$ cat src/rtl/bit_fifo_pkg.sv
// Shared definitions for the bit_fifo family: default widths, the width
// helper used to derive count widths, and the packer state encodings.
package bit_fifo_pkg;

    // Number of bits needed to represent values 0..value-1.
    function automatic int clog2_w(input int value);
        int w;
        w = 0;
        for (int i = 0; i < 31; i++) begin
            if ((1 << i) < value) begin
                w = i + 1;
            end
        end
        return w;
    endfunction

    localparam int DEF_FIFO_IF_W = 48;
    localparam int DEF_FIFO_W    = 192;
    localparam int DEF_OUT_W     = 32;

    // Count widths hold 0..N inclusive, hence the +1.
    localparam int DEF_ADD_W    = clog2_w(DEF_FIFO_W + 1);
    localparam int DEF_IF_ADD_W = clog2_w(DEF_FIFO_IF_W + 1);
    localparam int DEF_CNT_W    = clog2_w(DEF_OUT_W + 1);

    typedef logic [1:0] state_t;

    localparam state_t ST_FILL  = 2'd0;
    localparam state_t ST_OUT   = 2'd1;
    localparam state_t ST_FDONE = 2'd2;

endpackage

$ cat src/rtl/bit_word_acc.sv
// Word accumulator: merges 'take' new bits from data above the bits already
// held, LSB-first, and tracks how many bits are held.
module bit_word_acc
    import bit_fifo_pkg::*;
#(
    parameter int FIFO_IF_W = DEF_FIFO_IF_W,
    parameter int OUT_W     = DEF_OUT_W,
    parameter int CNT_W     = DEF_CNT_W,
    parameter int IF_ADD_W  = DEF_IF_ADD_W
) (
    input  logic                 clk,
    input  logic                 rst,
    input  logic                 clear,
    input  logic [IF_ADD_W-1:0]  take,
    input  logic [FIFO_IF_W-1:0] data,
    output logic [OUT_W-1:0]     acc,
    output logic [CNT_W-1:0]     acc_cnt
);

    logic [FIFO_IF_W-1:0]       masked;
    logic [FIFO_IF_W+OUT_W-1:0] shifted;

    // Keep only the requested bits and line them up above the held bits.
    always_comb begin
        masked = '0;
        for (int i = 0; i < FIFO_IF_W; i++) begin
            masked[i] = data[i] & (IF_ADD_W'(i) < take);
        end
        shifted = {{OUT_W{1'b0}}, masked} << acc_cnt;
    end

    // Accumulator register; clear empties it after a word is handed off.
    always_ff @(posedge clk) begin
        if (rst || clear) begin
            acc     <= '0;
            acc_cnt <= '0;
        end else if (take != '0) begin
            acc     <= acc | shifted[OUT_W-1:0];
            acc_cnt <= acc_cnt + CNT_W'(take);
        end
    end

endmodule

$ cat src/rtl/bit_word_packer.sv
// Drains bit_fifo into fixed OUT_W-bit words on a valid/ready port, with a
// flush that forces out a zero-padded partial word.
// Define BIT_WORD_PACKER_MSB_FIRST_EN to present words bit-reversed (oldest
// bit at OUT_W-1, partial words left-aligned).
module bit_word_packer
    import bit_fifo_pkg::*;
#(
    parameter int FIFO_IF_W = DEF_FIFO_IF_W,
    parameter int FIFO_W    = DEF_FIFO_W,
    parameter int ADD_W     = DEF_ADD_W,
    parameter int IF_ADD_W  = DEF_IF_ADD_W,
    parameter int OUT_W     = DEF_OUT_W,
    parameter int CNT_W     = DEF_CNT_W
) (
    input  logic                 clk,
    input  logic                 rst,
    input  logic [ADD_W-1:0]     fifo_num_bits,
    input  logic [FIFO_IF_W-1:0] fifo_data_out,
    output logic                 fifo_rd,
    output logic [IF_ADD_W-1:0]  fifo_rd_num_bits,
    input  logic                 fifo_rd_error,
    input  logic                 flush_req,
    output logic                 flush_done,
    output logic [OUT_W-1:0]     word_data,
    output logic                 word_valid,
    input  logic                 word_ready,
    output logic                 word_last,
    output logic [CNT_W:0]       word_nbits,
    output logic                 rd_err_sticky
);

    localparam int MW = (ADD_W > CNT_W + 1) ? ADD_W : CNT_W + 1;

    if (OUT_W > FIFO_IF_W || OUT_W > FIFO_W) begin : g_cfg_check
        $error("bit_word_packer: OUT_W must not exceed FIFO_IF_W or FIFO_W");
    end

    state_t               state;
    state_t               state_nx;
    logic                 last_nx;
    logic                 flush_pend;
    logic [OUT_W-1:0]     acc;
    logic [CNT_W-1:0]     acc_cnt;
    logic [OUT_W-1:0]     ordered;
    logic                 acc_clear;
    logic [MW-1:0]        room;
    logic [MW-1:0]        avail;
    logic [MW-1:0]        take_w;
    logic [MW-1:0]        next_cnt;
    logic [MW-1:0]        left;
    logic [IF_ADD_W-1:0]  take;

    bit_word_acc #(
        .FIFO_IF_W (FIFO_IF_W),
        .OUT_W     (OUT_W),
        .CNT_W     (CNT_W),
        .IF_ADD_W  (IF_ADD_W)
    ) u_acc (
        .clk     (clk),
        .rst     (rst),
        .clear   (acc_clear),
        .take    (take),
        .data    (fifo_data_out),
        .acc     (acc),
        .acc_cnt (acc_cnt)
    );

    // Read sizing: fill the word as far as the FIFO allows, never over-read.
    always_comb begin
        room     = MW'(OUT_W) - MW'(acc_cnt);
        avail    = MW'(fifo_num_bits);
        take_w   = '0;
        if (state == ST_FILL) begin
            take_w = (room < avail) ? room : avail;
        end
        take     = IF_ADD_W'(take_w);
        next_cnt = MW'(acc_cnt) + take_w;
        left     = avail - take_w;
    end

    // Output-side bit ordering of the held word.
    always_comb begin
        ordered = '0;
`ifdef BIT_WORD_PACKER_MSB_FIRST_EN
        for (int i = 0; i < OUT_W; i++) begin
            ordered[OUT_W-1-i] = acc[i];
        end
`else
        ordered = acc;
`endif
    end

    // Port outputs decoded from the current state.
    always_comb begin
        fifo_rd          = (take_w != '0);
        fifo_rd_num_bits = take;
        word_valid       = (state == ST_OUT);
        word_data        = word_valid ? ordered : '0;
        word_nbits       = word_valid ? (CNT_W+1)'(acc_cnt) : '0;
        flush_done       = (state == ST_FDONE);
        acc_clear        = word_valid && word_ready;
    end

    // Next-state logic: word completion, flush of a partial word, flush
    // with nothing held, and handshake release.
    always_comb begin
        state_nx = state;
        last_nx  = word_last;
        case (state)
            ST_FILL: begin
                if (next_cnt == MW'(OUT_W)) begin
                    state_nx = ST_OUT;
                    last_nx  = flush_pend && (left == '0);
                end else if (flush_pend && (avail == '0)) begin
                    if (acc_cnt != '0) begin
                        state_nx = ST_OUT;
                        last_nx  = 1'b1;
                    end else begin
                        state_nx = ST_FDONE;
                    end
                end
            end
            ST_OUT: begin
                if (word_ready) begin
                    state_nx = word_last ? ST_FDONE : ST_FILL;
                    last_nx  = 1'b0;
                end
            end
            ST_FDONE: begin
                state_nx = ST_FILL;
            end
            default: begin
                state_nx = ST_FILL;
                last_nx  = 1'b0;
            end
        endcase
    end

    // Control registers; a flush request arriving in FDONE is absorbed.
    always_ff @(posedge clk) begin
        if (rst) begin
            state         <= ST_FILL;
            word_last     <= 1'b0;
            flush_pend    <= 1'b0;
            rd_err_sticky <= 1'b0;
        end else begin
            state         <= state_nx;
            word_last     <= last_nx;
            rd_err_sticky <= rd_err_sticky | fifo_rd_error;
            if (state == ST_FDONE) begin
                flush_pend <= 1'b0;
            end else if (flush_req) begin
                flush_pend <= 1'b1;
            end
        end
    end

endmodule
$ cat config.mk
export PLATFORM = asap7
export DESIGN_NAME = bit_word_packer
export DESIGN_NICKNAME = d
export VERILOG_FILES = /design/src/rtl/bit_fifo_pkg.sv /design/src/rtl/bit_word_acc.sv /design/src/rtl/bit_word_packer.sv
export SDC_FILE = /design/constraint.sdc
export NUM_CORES = 1
export LEC_CHECK = 0
export ABC_AREA = 1
export CORE_UTILIZATION = 45
export CORNER = TC
export CTS_BUF_LIST = BUFx2_ASAP7_75t_R BUFx4_ASAP7_75t_R BUFx8_ASAP7_75t_R
export CTS_CLUSTER_SIZE = 12
export DETAILED_ROUTE_END_ITERATION = 10
export DONT_BUFFER_PORTS = 1
export PLACE_DENSITY_LB_ADDON = 0.3
export SYNTH_ARGS = -nofsm -noshare
export SYNTH_HDL_FRONTEND = slang
export SYNTH_HIERARCHICAL = 1
export SYNTH_MINIMUM_KEEP_SIZE = 0
export SYNTH_SLANG_ARGS = --single-unit
$ cat constraint.sdc
# times in ps, capacitances in fF
create_clock -name clk -period 880 [get_ports clk]
set_input_delay 176 -clock clk [delete_from_list [all_inputs] [get_ports clk]]
set_output_delay 176 -clock clk [all_outputs]
set_load 2 [all_outputs]
; ---- After elaboration in Yosys (flattened, before gate mapping)
; Index checks and enable logic that the tools add are counted.
[word_totals]
reg_bits = 43
input_bits = 61
out_inout_bits = 50
word_cells = 145
[classes]
add_sub_neg = 4
n_lt_le_gt_ge = 49
n_eq_ne = 6
shifts = 1
mux = 15
bitwise = 51
n_reduce_logical = 13
[ops]
columns = op, n
row1 = "5-bit by 6-bit less-than comparator with 1-bit output, first input constant", 16
row2 = "6-bit less-than comparator, first input constant", 16
row3 = 1-bit bitwise AND, 48
row4 = "4-bit by 6-bit less-than comparator with 1-bit output, first input constant", 8
row5 = 48-bit by 6-bit << shifter with 32-bit output, 1
row6 = 32-bit 2-to-1 mux, 1
row7 = 32-bit bitwise OR, 1
row8 = "3-bit by 6-bit less-than comparator with 1-bit output, first input constant", 4
row9 = 8-bit logical NOT, 2
row10 = 8-bit 2-to-1 mux, 2
row11 = "1-bit by 6-bit less-than comparator with 1-bit output, first input constant", 2
row12 = "2-bit by 6-bit less-than comparator with 1-bit output, first input constant", 2
row13 = 6-bit nonzero test, 2
row14 = 2-bit 2-to-1 mux, 5
row15 = 6-bit by 8-bit adder with 8-bit output, 1
row16 = "8-bit by 6-bit == test with 1-bit output, second input constant", 1
row17 = 8-bit less-than comparator, 1
row18 = 8-bit nonzero test, 1
row19 = 8-bit subtractor, 1
row20 = "6-bit by 6-bit subtractor with 7-bit output, first input constant", 1
row21 = 6-bit adder, 1
row22 = 6-bit 2-to-1 mux, 1
row23 = "3-bit by 1-bit != test with 1-bit output, second input constant", 2
row24 = 1-bit 2-to-1 mux, 4
row25 = other kinds (13), 15

; ---- Longest topological paths before layout
; Gate-level depths: netlist of run 1.
[depth]
word_depth = 9
depth_mapped = 29
mapped_depth_nobuf = 25

; ---- Cells and area by module
; Netlist of run 1, hierarchy kept.
[modules_own_cells]
columns = mod, instances, cells_each, area_per_inst_um2, seq_area_each_um2
row1 = bit_word_acc, 1, 580, 64.050, 11.081
row2 = bit_word_packer, 1, 289, 28.883, 1.458

; ---- Worst setup path after synthesis of run 1
; OpenSTA, ideal clock, no wires.
[synth_path]
kind = register to register
from = register u_acc.acc_cnt[3]
to = register u_acc.acc_cnt[5]
setup_ps = 20.3
t_arrival_ps = 717.6
required_time_ps = 859.7
setup_slack_ps = 142.1
path_stages_with_launch = 27
path_buffers = 3
period_less_slack_ps = 737.9
path_cell_list = DFFHQNx1 -> BUFx2 -> INVx1 -> BUFx2 -> BUFx4f -> NOR2x2 -> INVx2 -> OAI21x1 -> NAND2x1 -> NAND2x1 -> NOR2x1 -> AOI21x1 -> INVx2 -> NOR2x2 -> AO21x1 -> AO21x1 -> INVx1 -> NAND2x1 -> FAx1 -> INVx1 -> FAx1 -> FAx1 -> FAx1 -> XOR2x2 -> INVx1 -> OR3x1 -> AND3x1
[synth_via]
elab_chain_len = 5
elab_cells_between_ends = 6
cone_classes = add/sub: 2 / order compare: 1 / mux: 2 / reduce/logical: 1
[synth_lines]
columns = item, line
row1 = start: declaration, bit_word_acc.sv:17  ; output logic [CNT_W-1:0] acc_cnt
row2 = start signal: assignment, bit_word_acc.sv:39  ; acc_cnt <= acc_cnt + CNT_W'(take);
row3 = 6-bit by 6-bit subtractor with 7-bit output (*), bit_word_packer.sv:70  ; room = MW'(OUT_W) - MW'(acc_cnt);
row4 = 8-bit less-than comparator (*), bit_word_packer.sv:74  ; take_w = (room < avail) ? room : avail;
row5 = 8-bit 2-to-1 mux (*), bit_word_packer.sv:74
row6 = 8-bit 2-to-1 mux (*), bit_word_packer.sv:73  ; if (state == ST_FILL) begin
row7 = via fifo_rd_num_bits[0], bit_word_packer.sv:20  ; output logic [IF_ADD_W-1:0] fifo_rd_num_bits,
row8 = 6-bit adder / 6-bit nonzero test (equally long branches), "bit_word_acc.sv:39, bit_word_acc.sv:37"
; The timed path passes the listed nets; every way through them passes the cells marked *.
; A chain may end at the register's enable or synchronous reset.

; ---- Final worst setup path of run 1
[layout_path]
from = register u_acc.acc_cnt[4]
to = output port fifo_rd
[layout_via]
elab_chain_len = 5
[layout_lines]
columns = item, line
row1 = 6-bit by 6-bit subtractor with 7-bit output, bit_word_packer.sv:70
row2 = 8-bit less-than comparator, bit_word_packer.sv:74
row3 = 8-bit 2-to-1 mux, bit_word_packer.sv:74
row4 = 8-bit 2-to-1 mux, bit_word_packer.sv:73
row5 = via fifo_rd_num_bits[2], bit_word_packer.sv:20
row6 = 8-bit nonzero test, bit_word_packer.sv:95  ; fifo_rd = (take_w != '0);
row7 = end: declaration, bit_word_packer.sv:19  ; output logic fifo_rd,
; The timed path passes the listed nets, and every way through them passes these cells.

==> run_results.csv, run 1 <==
group,metric,value,unit
setup_path,worstPathCellList,"INVx1 > NOR2x2 > AOI21x1 > NAND2x1 > NAND2x1 > NOR2x1 > AOI21x1 > OAI21x1 > OAI21x1 > NOR2x2 > OR4x1 > OR5x1",
sta,fmaxAchievable,1.30,GHz
cts,ctsHtreeMaxLevel,2,
sta,fin_worst_skew,4.16,ps
sta,hold_viol,0,
layout,nFillCells,1162,
global_route,gr-usage-m4,0.0208,
setup_path,worst-endpoint-required,704,ps
synthesis,ys_seq_elements,43,
layout,layout-drive-gt1-share,0.109,
sta,rsz0062_at_grt,"no",
global_route,gr_ovfl_total,0,
sta,final-max-slew-violation-count,0,
synthesis,syn-mean-instance-area,0.107,sq um
setup_path,setup.worst_path.class,"reg -> out",
global_route,grt_start_max_net_pins,44,
cts,clock_tree.buffer_depth,2,
cts,clk_transition_reported_paths,27,ps
layout,total_area_of_multi_input_combinational_cells,70.1,sq um
place,port_bufs,0,
global_route,grt_pass1_vias,6240,
run_status,run_status,"complete, no violations",
sta,final.period_utilization,0.876,
sta,tightestPinTransition,255,ps
floorplan,start_util,0.463,
synthesis,yosysTopAreaCellShare,0.193,
cts,cts_post_setup_buffers_inserted,0,
synthesis,async_flop_share,0,
detailed_routing,wl_per_cell,2.18,um
sta,max_slew_margin,0.203,
synthesis,postSynthCellCount,869,
floorplan,floorplan.die.width,16.4,um
floorplan,num_io_pins,111,
synthesis,yosys-top-cells-area,"AOI21x1_ASAP7_75t_R, OAI21x1_ASAP7_75t_R, DFFHQNx1_ASAP7_75t_R",
synthesis,postSynthNetCount,934,
floorplan,die_y,16.4,um
detailed_routing,antenna_violating_nets_post_route,0,
detailed_routing,number_of_iterations_in_the_first_detailed_routing_pass,3,
synthesis,synthDistinctLibCells,35,
detailed_routing,detail_route.wirelength,2040,um
sta,finalSetupViolations,0,
sta,fin_setup_tns,0,ps
global_route,grt_use_m3,0.164,
cts,insertion_delay,58,ps
global_route,grt_most_used_layer,"M2",
setup_path,worstPathBufferInverterCount,1,
global_route,groute.usage.overall,0.0927,
cts,ctsHoldBuffers,0,
setup_path,critical_path_start_type,"flip-flop",
synthesis,synthDominantAreaCellType,"AOI21x1_ASAP7_75t_R",
sta,timing.hold.ws,52.7,ps
detailed_routing,vias,6985,
setup_path,cp_data_arrival_time,595,ps
synthesis,synth.yosys.warnings,33,
place,hpwlAfterDp,1670,um
cts,cts-buffers-inserted,5,
detailed_routing,drt-vias-per-instance,7.46,
cts,cts-resized-gates,0,
synthesis,seq_area_frac_synth,0.135,
layout,final_nets,896,
layout,areaGrowthSynthToFinish,-0.110,%
floorplan,fp-row-count,52,
setup_path,worst_path_largest_cell_delay,72,ps
setup_path,crit_path_max_fanout,13,
cts,tritoncts,"built",
place,globalplace.congestion,0.577,
layout,post_layout_nonfiller_instances,936,
cts,cts.root.buffer_cell,"BUFx4_ASAP7_75t_R",
job,cap_violations,0,
setup_path,critical_path.top_delay_family,"simple AND/OR/NAND/NOR gates",
detailed_routing,drt_drc_violations_left,0,
detailed_routing,detail_route.iter0.violations,111,
global_route,globalRoutem2Util,0.250,
layout,seqCellArea,12.6,sq um
global_route,grt_first_pass_wirelength,3230,um
place,dpl.cell_count,928,
synthesis,ys_dominant_reg_cell,"DFFHQNx1_ASAP7_75t_R",
synthesis,post_synth_instance_area,92.9,sq um
cts,cts.sinks,43,
setup_path,timing.critical_path.to_type,"primary output",
worst_hold_path,hp-class,"reg -> reg",
layout,antenna-diode-count,0,
sta,layout_min_cycle_time,771,ps
floorplan,coreArea,201,sq um
setup_path,critical-path-slowest-cell,"DFFHQNx1_ASAP7_75t_R",
floorplan,overall_die_area,268,sq um
==> cell type report <==
cell class / instances / area share
inverter: 115 / 0.0558
clock inverter: 2 / 0.00204
multi-input combinational: 653 / 0.755
clock buffer: 6 / 0.00738
tie: 1 / 0.000471
tap: 104 / 0.0327
sequential: 43 / 0.135
timing repair buffer: 12 / 0.0113
==> layout by cell type (no fill, tap or decap), types with 2 or more instances in the layout <==
master / synthesis / final
AND3x1_ASAP7_75t_R: 50 / 50
BUFx4_ASAP7_75t_R: 5 / 5
INVx1_ASAP7_75t_R: 108 / 105
NAND3x1_ASAP7_75t_R: 22 / 22
AOI22x1_ASAP7_75t_R: 2 / 2
AOI211x1_ASAP7_75t_R: 2 / 2
OR5x1_ASAP7_75t_R: 2 / 2
NOR2x2_ASAP7_75t_R: 8 / 8
INVx2_ASAP7_75t_R: 7 / 10
NAND2x2_ASAP7_75t_R: 3 / 3
AOI21x1_ASAP7_75t_R: 154 / 154
OR3x1_ASAP7_75t_R: 11 / 11
OA21x2_ASAP7_75t_R: 24 / 24
OAI21x1_ASAP7_75t_R: 118 / 118
NOR2x1_ASAP7_75t_R: 98 / 98
DFFHQNx1_ASAP7_75t_R: 43 / 41
FAx1_ASAP7_75t_R: 4 / 4
BUFx3_ASAP7_75t_R: 6 / 12
NAND2x1_ASAP7_75t_R: 106 / 106
AND2x2_ASAP7_75t_R: 10 / 10
NOR3x1_ASAP7_75t_R: 5 / 5
DFFHQNx2_ASAP7_75t_R: 0 / 2
XOR2x2_ASAP7_75t_R: 10 / 10
AO21x1_ASAP7_75t_R: 17 / 17
==> worst paths after layout <==
kind              depth (start not counted)  slack [ps]             start            end
setup reg to reg                         21         133  u_acc/acc_cnt[4]  u_acc/acc[24]
hold / removal                            1          53     u_acc/acc[22]  u_acc/acc[22]
hold reg to reg                           1          53     u_acc/acc[22]  u_acc/acc[22]
setup / recovery                         12         109  u_acc/acc_cnt[4]        fifo_rd
==> flip-flops by register name, indices dropped and copies added (netlist names) <==
register / count
word_last: 1
state: 2
rd_err_sticky: 1
flush_pend: 1
u_acc/acc_cnt: 6
u_acc/acc: 32
==> routing by layer <==
metal	vias up	wire, um
M1	2772	-
M2	3800	891
M3	365	894
M4	48	203
M5	0	54
M6	0	0
M7	-	0
==> worst register-to-register path, stage by stage (launching register included) <==
cell and delay, ps:
DFFHQNx1_ASAP7_75t_R 72, INVx1_ASAP7_75t_R 60, NOR2x2_ASAP7_75t_R 43, AOI21x1_ASAP7_75t_R 35
NAND2x1_ASAP7_75t_R 21, NAND2x1_ASAP7_75t_R 19, NOR2x1_ASAP7_75t_R 17, AOI21x1_ASAP7_75t_R 37
INVx2_ASAP7_75t_R 29, NOR2x2_ASAP7_75t_R 23, NOR2x1_ASAP7_75t_R 25, NOR2x2_ASAP7_75t_R 44
NOR2x2_ASAP7_75t_R 68, NAND2x1_ASAP7_75t_R 63, OAI21x1_ASAP7_75t_R 27, OAI21x1_ASAP7_75t_R 24
NAND2x1_ASAP7_75t_R 23, AOI21x1_ASAP7_75t_R 18, NOR2x1_ASAP7_75t_R 27, NOR2x1_ASAP7_75t_R 22
OAI21x1_ASAP7_75t_R 19, AOI21x1_ASAP7_75t_R 15
==> Yosys cell counts, types with 8 or more instances <==
library cell / n
NAND2x1_ASAP7_75t_R: 106
AND2x2_ASAP7_75t_R: 10
AOI21x1_ASAP7_75t_R: 154
XOR2x2_ASAP7_75t_R: 10
AND3x1_ASAP7_75t_R: 50
AO21x1_ASAP7_75t_R: 17
DFFHQNx1_ASAP7_75t_R: 43
NOR2x1_ASAP7_75t_R: 98
NAND3x1_ASAP7_75t_R: 22
INVx1_ASAP7_75t_R: 108
OA21x2_ASAP7_75t_R: 24
NOR2x2_ASAP7_75t_R: 8
BUFx2_ASAP7_75t_R: 33
OR3x1_ASAP7_75t_R: 11
OAI21x1_ASAP7_75t_R: 118
==> cell families after synthesis <==
family | Yosys count | synth area share
compound gates | 320 | 0.396
simple gates | 318 | 0.331
buf+inv | 172 | 0.110
flops | 43 | 0.135
xor+xnor | 11 | 0.0191
fa+ha+maj | 4 | 0.00879
other cells | 1 | 0.000471
==> through the flow <==
stage	worst slack, ps	cell area (sq um)	util
floorplan	142	92.9	-
global placement	151	92.0	0.458
detailed placement	148	92.0	0.458
CTS	113	92.8	0.462
global route	87.8	92.8	0.462
finish	109	92.8	0.462
Power of run 1 is left out: the tool's default activity adds up to more than one toggle a clock period on the data nets, which glitch-free logic cannot reach.
==> inputs of run 2 (changes only) <==
--- a/config.mk
+++ b/config.mk
@@ -5,7 +5,6 @@
 export SDC_FILE = /design/constraint.sdc
 export NUM_CORES = 1
 export LEC_CHECK = 0
-export ABC_AREA = 1
 export CORE_UTILIZATION = 45
 export CORNER = TC
 export CTS_BUF_LIST = BUFx2_ASAP7_75t_R BUFx4_ASAP7_75t_R BUFx8_ASAP7_75t_R
==> run 2 against run 1 <==
  * Flip-flop and latch count did not move
  * Critical path depth is 3 lower
  * Maximum frequency shrank 6.6%
  * Final cell count is 9.4% lower
  * Hold slack improved by 14 ps
  * Sequential share of layout area increased by 1.0 points
  * Global-route usage up 1.4 points
  * Via count grew 9.1%
==> run_results.csv, run 2 <==
group,metric,value,unit
layout,antenna-diode-count,0,
run_status,run_status,"complete, no violations",
layout,biggestRegsByFlops,"u_acc/acc (32), u_acc/acc_cnt (6), state (2)",
detailed_routing,antenna_violating_nets_post_route,0,
place,globalplace.congestion,0.605,
place,hpwlAfterDp,1770,um
detailed_routing,detail_route.wirelength,2300,um
detailed_routing,dr_wl_m4,349,um
cts,clk_transition_reported_paths,28,ps
setup_path,timing.rr.end,"u_acc/acc[26]",
sta,fmaxAchievable,1.21,GHz
cts,insertion_delay,59,ps
job,cap_violations,0,
setup_path,worst_path_largest_cell_delay,81,ps
sta,final-max-slew-violation-count,0,
layout,register_with_the_highest_flop_count,"u_acc/acc",
cts,ctsHoldBuffers,0,
setup_path,cp_data_arrival_time,649,ps
floorplan,overall_die_area,253,sq um
layout,largest_register_ffs,32,
synthesis,seq_area_frac_synth,0.144,
worst_hold_path,worst_min_delay_path_startpoint,"u_acc/acc[6]",
sta,hold_viol,0,
cts,cts.root.buffer_cell,"BUFx4_ASAP7_75t_R",
global_route,grt_first_pass_wirelength,3510,um
sta,finalSetupViolations,0,
synthesis,async_flop_share,0,
synthesis,postSynthCellCount,799,
place,port_bufs,0,
layout,layout_commonest_cell,"AND3x1_ASAP7_75t_R",
sta,tightestPinTransition,252,ps
synthesis,yosysTopAreaCellShare,0.144,
floorplan,coreArea,191,sq um
setup_path,crit_path_max_fanout,28,
setup_path,startpoint_of_the_worst_slack_reg_to_reg_timing_path,"u_acc/acc_cnt[5]",
detailed_routing,drt-vias-per-instance,8.99,
detailed_routing,vias,7620,
sta,layout_min_cycle_time,825,ps
worst_hold_path,min_delay_worst_endpoint,"u_acc/acc[6]",
detailed_routing,wl_per_cell,2.71,um
sta,fin_setup_tns,0,ps
worst_hold_path,worstHoldPathCells,2,
cts,ctsHtreeMaxLevel,2,
cts,cts.sinks,43,
setup_path,critical_path.top_delay_family,"compound AO/OA/AOI/OAI gates",
setup_path,setup.worst_path.class,"reg -> out",
cts,clock_tree.buffer_depth,2,
synthesis,synth.yosys.warnings,33,
sta,fin_worst_skew,5.07,ps
setup_path,r2r.worst_path.cells,15,
worst_hold_path,hp-class,"reg -> reg",
global_route,groute.usage.overall,0.107,
synthesis,postSynthNetCount,864,
layout,leading_cell_types_in_the_layout_fill_and_taps_excluded,"AND3x1_ASAP7_75t_R, INVx1_ASAP7_75t_R, AO21x1_ASAP7_75t_R",
floorplan,die_y,15.9,um
floorplan,fp-row-count,51,
synthesis,yosys-top-cells-area,"DFFHQNx1_ASAP7_75t_R, AND3x1_ASAP7_75t_R, OA211x2_ASAP7_75t_R",
layout,areaGrowthSynthToFinish,-1.19,%
detailed_routing,route.layer.m2.wl,885,um
synthesis,post_synth_most_frequent_cells,"AND3x1_ASAP7_75t_R, INVx1_ASAP7_75t_R, AO21x1_ASAP7_75t_R, BUFx2_ASAP7_75t_R, OA211x2_ASAP7_75t_R",
setup_path,critical_path_start_type,"flip-flop",
floorplan,floorplan.die.width,15.9,um
synthesis,post_synth_instance_area,87.0,sq um
cts,cts-buffers-inserted,5,
setup_path,worst-endpoint-required,704,ps
layout,layout-drive-gt1-share,0.322,
detailed_routing,drt_drc_violations_left,0,
synthesis,synthDominantAreaCellType,"DFFHQNx1_ASAP7_75t_R",
synthesis,synthDistinctLibCells,44,
detailed_routing,detail_route.iter0.violations,366,
setup_path,critical-path-slowest-cell,"DFFHQNx1_ASAP7_75t_R",
global_route,gr_ovfl_total,0,
setup_path,worstPathBufferInverterCount,3,
sta,rsz0062_at_grt,"no",
global_route,grt_pass1_vias,6609,
setup_path,worst_path_most_repeated_cell,"INVx1_ASAP7_75t_R",
synthesis,ys_seq_elements,43,
floorplan,num_io_pins,111,
synthesis,ys_dominant_reg_cell,"DFFHQNx1_ASAP7_75t_R",
synthesis,syn-mean-instance-area,0.109,sq um
setup_path,worstPathCellList,"INVx1 > INVx1 > OA211x2 > NOR3x1 > AND3x1 > AO21x1 > AOI211x1 > BUFx3 > OR4x1",
detailed_routing,number_of_iterations_in_the_first_detailed_routing_pass,4,
sta,final.period_utilization,0.937,
floorplan,start_util,0.455,
setup_path,timing.critical_path.to_type,"primary output",
global_route,grt_start_max_net_pins,45,
cts,tritoncts,"built",
detailed_routing,m3RoutedLength,1020,um
sta,max_slew_margin,0.214,
synthesis,synthMostInstantiatedCell,"AND3x1_ASAP7_75t_R",
setup_path,setup.reg_to_reg.worst_slack,85,ps
layout,final_nets,810,
## run 2: cell types whose count changed after synthesis, moves of 39 or more
cell	before	now
AND2x2_ASAP7_75t_R	10	49
AND3x1_ASAP7_75t_R	50	99
AO21x1_ASAP7_75t_R	17	64
AOI21x1_ASAP7_75t_R	154	6
INVx1_ASAP7_75t_R	108	66
NAND2x1_ASAP7_75t_R	106	29
NOR2x1_ASAP7_75t_R	98	28
OA211x2_ASAP7_75t_R	1	52
OAI21x1_ASAP7_75t_R	118	3
## run 2: final cells by class
cell class	count	area [sq um]
Clock inverter	3	0.292
Inverter	66	2.89
Fill cell	1013	105
Timing Repair Buffer	17	1.49
Sequential cell	43	12.5
Tap cell	102	2.97
Clock buffer	5	0.510
Multi-Input combinational cell	611	65.2
Tie cell	1	0.0437
## run 2: what timing repair did
action	in CTS	in global routing
hold endpoints to repair	0	0
setup buffers	0	1
gates resized for setup	0	0
endpoints found under the setup margin	0	1
## run 2: cell families (layout without fill, tap and decap cells)
kind of cell / Yosys count / in the layout / share of synthesized area
AND/OR/NAND/NOR: 336 / 336 / 0.356
AO/OA/AOI/OAI: 257 / 257 / 0.359
buffers and inverters: 144 / 91 / 0.106
flip-flops: 43 / 43 / 0.144
XOR/XNOR: 11 / 11 / 0.0208
adder cells (fa/ha/maj): 7 / 7 / 0.0139
other: 1 / 1 / 0.000503
## run 2: metal layers
layer	vias to the layer above	share of wire	GRT usage
M1	2861	-	-
M2	4106	0.38	0.273
M3	617	0.44	0.200
M4	36	0.15	0.0352
M5	0	0.018	0.0127
M6	0	0	0
M7	-	0	0
## run 2: metrics by stage
stage,util,hold WS [ps],std cells,setup WS [ps],area (sq um)
finish,0.450,66.2,848,55.0,86.0
global route,0.450,68.9,848,37.9,86.0
CTS,0.449,67.1,847,7.13,85.9
detailed placement,0.445,67.8,839,71.8,85.1
global placement,0.445,67.3,839,81.0,85.1
floorplan,-,64.8,799,128,87.0
## run 2: worst max path at each step
stage / startpoint / end / slack [ps] / cells past startpoint
after CTS: u_acc/acc_cnt[5] / fifo_rd / 7 / 10
after detailed placement: u_acc/acc_cnt[5] / u_acc/acc[26] / 72 / 14
after global routing: u_acc/acc_cnt[5] / fifo_rd / 38 / 9
after floorplan: u_acc/acc_cnt[1] / u_acc/acc[31] / 128 / 21
after global placement: u_acc/acc_cnt[5] / u_acc/acc[26] / 81 / 14
final: u_acc/acc_cnt[5] / fifo_rd / 55 / 9
## run 2: worst reg2reg max path: cells and delay by family, from the launching register on
family,cells,stage delay [ps]
AOI/OAI and AO/OA,9,406
and+or+nand+nor,3,154
DFF,1,81
buffers and inverters,3,154
Power of run 2 is left out for the same reason.
==> inputs of run 3 (changes only) <==
--- a/config.mk
+++ b/config.mk
@@ -12,6 +12,7 @@
 export DETAILED_ROUTE_END_ITERATION = 10
 export DONT_BUFFER_PORTS = 1
 export PLACE_DENSITY_LB_ADDON = 0.3
+export RECOVER_POWER = 50
 export SYNTH_ARGS = -nofsm -noshare
 export SYNTH_HDL_FRONTEND = slang
 export SYNTH_HIERARCHICAL = 1
==> run 3 against run 2 <==
  * First-iteration DRC count is the same
  * Non-clock buffer count is the same
  * Global-route usage is the same
  * Hold slack is the same
  * Cell area is essentially flat
  * Sequential share of layout area is essentially flat
  * Utilization is essentially flat
  * Final cell count is the same
  * Die area is the same
  * Critical path type unchanged
==> run_results.csv, run 3 (same netlist as run 2, synthesis figures left out) <==
group,metric,value,unit
run_status,run_status,"complete, no violations",
sta,max_slew_margin,0.207,
place,globalplace.congestion,0.605,
global_route,grt_pass1_vias,6609,
layout,layout_commonest_cell,"AND3x1_ASAP7_75t_R",
layout,leading_cell_types_in_the_layout_fill_and_taps_excluded,"AND3x1_ASAP7_75t_R, INVx1_ASAP7_75t_R, AO21x1_ASAP7_75t_R",
detailed_routing,vias,7638,
sta,fmaxAchievable,1.21,GHz
sta,hold_viol,0,
detailed_routing,wl_per_cell,2.71,um
setup_path,worstPathCellList,"INVx1 > INVx1 > OA211x2 > NOR3x1 > AND3x1 > AO21x1 > AOI211x1 > BUFx3 > OR4x1",
setup_path,worst_path_largest_cell_delay,81,ps
cts,cts_post_setup_buffers_inserted,0,
sta,timing.hold.ws,66.2,ps
detailed_routing,route.layer.m2.wl,884,um
floorplan,fp-row-count,51,
setup_path,critical_path_start_type,"flip-flop",
floorplan,coreArea,191,sq um
global_route,gr_ovfl_total,0,
cts,ctsHoldBuffers,0,
detailed_routing,number_of_iterations_in_the_first_detailed_routing_pass,4,
sta,final.period_utilization,0.939,
layout,seqCellArea,12.5,sq um
layout,antenna-diode-count,0,
detailed_routing,antenna_violating_nets_post_route,0,
worst_hold_path,hp-class,"reg -> reg",
detailed_routing,drt_drc_violations_left,0,
layout,largest_register_ffs,32,
sta,tightestPinTransition,254,ps
floorplan,overall_die_area,253,sq um
sta,finalSetupViolations,0,
setup_path,cp_data_arrival_time,650,ps
global_route,groute.usage.overall,0.107,
place,hpwlAfterDp,1770,um
layout,biggestRegsByFlops,"u_acc/acc (32), u_acc/acc_cnt (6), state (2)",
detailed_routing,detail_route.iter0.violations,366,
setup_path,timing.critical_path.to_type,"primary output",
layout,register_with_the_highest_flop_count,"u_acc/acc",
cts,clock_tree.buffer_depth,2,
floorplan,floorplan.die.width,15.9,um
sta,final-max-slew-violation-count,0,
cts,ctsHtreeMaxLevel,2,
layout,areaGrowthSynthToFinish,-1.22,%
detailed_routing,drt-vias-per-instance,9.01,
cts,clk_transition_reported_paths,28,ps
floorplan,num_io_pins,111,
cts,cts.root.buffer_cell,"BUFx4_ASAP7_75t_R",
detailed_routing,detail_route.wirelength,2300,um
global_route,grt_start_max_net_pins,45,
cts,cts.sinks,43,
sta,fin_setup_tns,0,ps
floorplan,die_y,15.9,um
cts,cts-buffers-inserted,5,
sta,rsz0062_at_grt,"no",
setup_path,worst-endpoint-required,704,ps
cts,insertion_delay,59,ps
setup_path,crit_path_max_fanout,28,
job,cap_violations,0,
sta,fin_worst_skew,5.04,ps
layout,total_area_of_multi_input_combinational_cells,65.2,sq um
global_route,grt_first_pass_wirelength,3510,um
layout,layout-drive-gt1-share,0.322,
place,port_bufs,0,
cts,tritoncts,"built",
setup_path,critical-path-slowest-cell,"DFFHQNx1_ASAP7_75t_R",
sta,layout_min_cycle_time,826,ps
cts,cts-resized-gates,0,
setup_path,setup.worst_path.class,"reg -> out",
layout,nFillCells,1013,
setup_path,worst_path_most_repeated_cell,"INVx1_ASAP7_75t_R",
floorplan,start_util,0.455,
layout,final_nets,810,
detailed_routing,dr.max_layer_used,"M5",
detailed_routing,dr_wl_m4,348,um
detailed_routing,m3RoutedLength,1020,um
## run 3: cell types whose count changed in the layout (fill, tap and decap cells not counted)
cell / before / now
BUFx3_ASAP7_75t_R: 17 / 15
BUFx2_ASAP7_75t_R: 0 / 2
## run 3: final cells by class
class	count	share of cell area
flip-flops and latches	43	0.146
clock inverters	3	0.00339
tie cells	1	0.000509
inverters	66	0.0336
repair buffers	17	0.0170
multi-input cells	611	0.759
well taps	102	0.0346
clock buffers	5	0.00594
## run 3: routing by layer
| metal | GRT usage | vias up |
|---|---|---|
| M2 | 0.273 | 4125 |
| M5 | 0.0127 | 0 |
| M3 | 0.200 | 616 |
| M1 | - | 2861 |
| M6 | 0 | 0 |
| M7 | 0 | - |
| M4 | 0.0352 | 36 |
## run 3: path summary, 6_finish.rpt
path | start | to | slack, ps | depth (start not counted)
max | u_acc/acc_cnt[5] | fifo_rd | 54 | 9
max reg2reg | u_acc/acc_cnt[5] | u_acc/acc[26] | 79 | 15
min reg2reg | u_acc/acc[6] | u_acc/acc[6] | 66 | 2
min | u_acc/acc[6] | u_acc/acc[6] | 66 | 2
## run 3: critical path, delay by kind of cell (launching register included)
| family | cells | cell delay, ps |
|---|---|---|
| flops | 1 | 81 |
| buf+inv | 3 | 176 |
| simple gates | 3 | 135 |
| compound gates | 3 | 193 |
## run 3: per-stage QoR
step                 util  area [sq um]  setup WS, ps  instances
floorplan               -          87.0           128        799
global placement    0.445          85.1          81.0        839
detailed placement  0.445          85.1          71.8        839
CTS                 0.449          85.9          7.13        847
global route        0.450          85.9          37.9        848
finish              0.450          85.9          53.6        848
Power of run 3 is left out for the same reason.
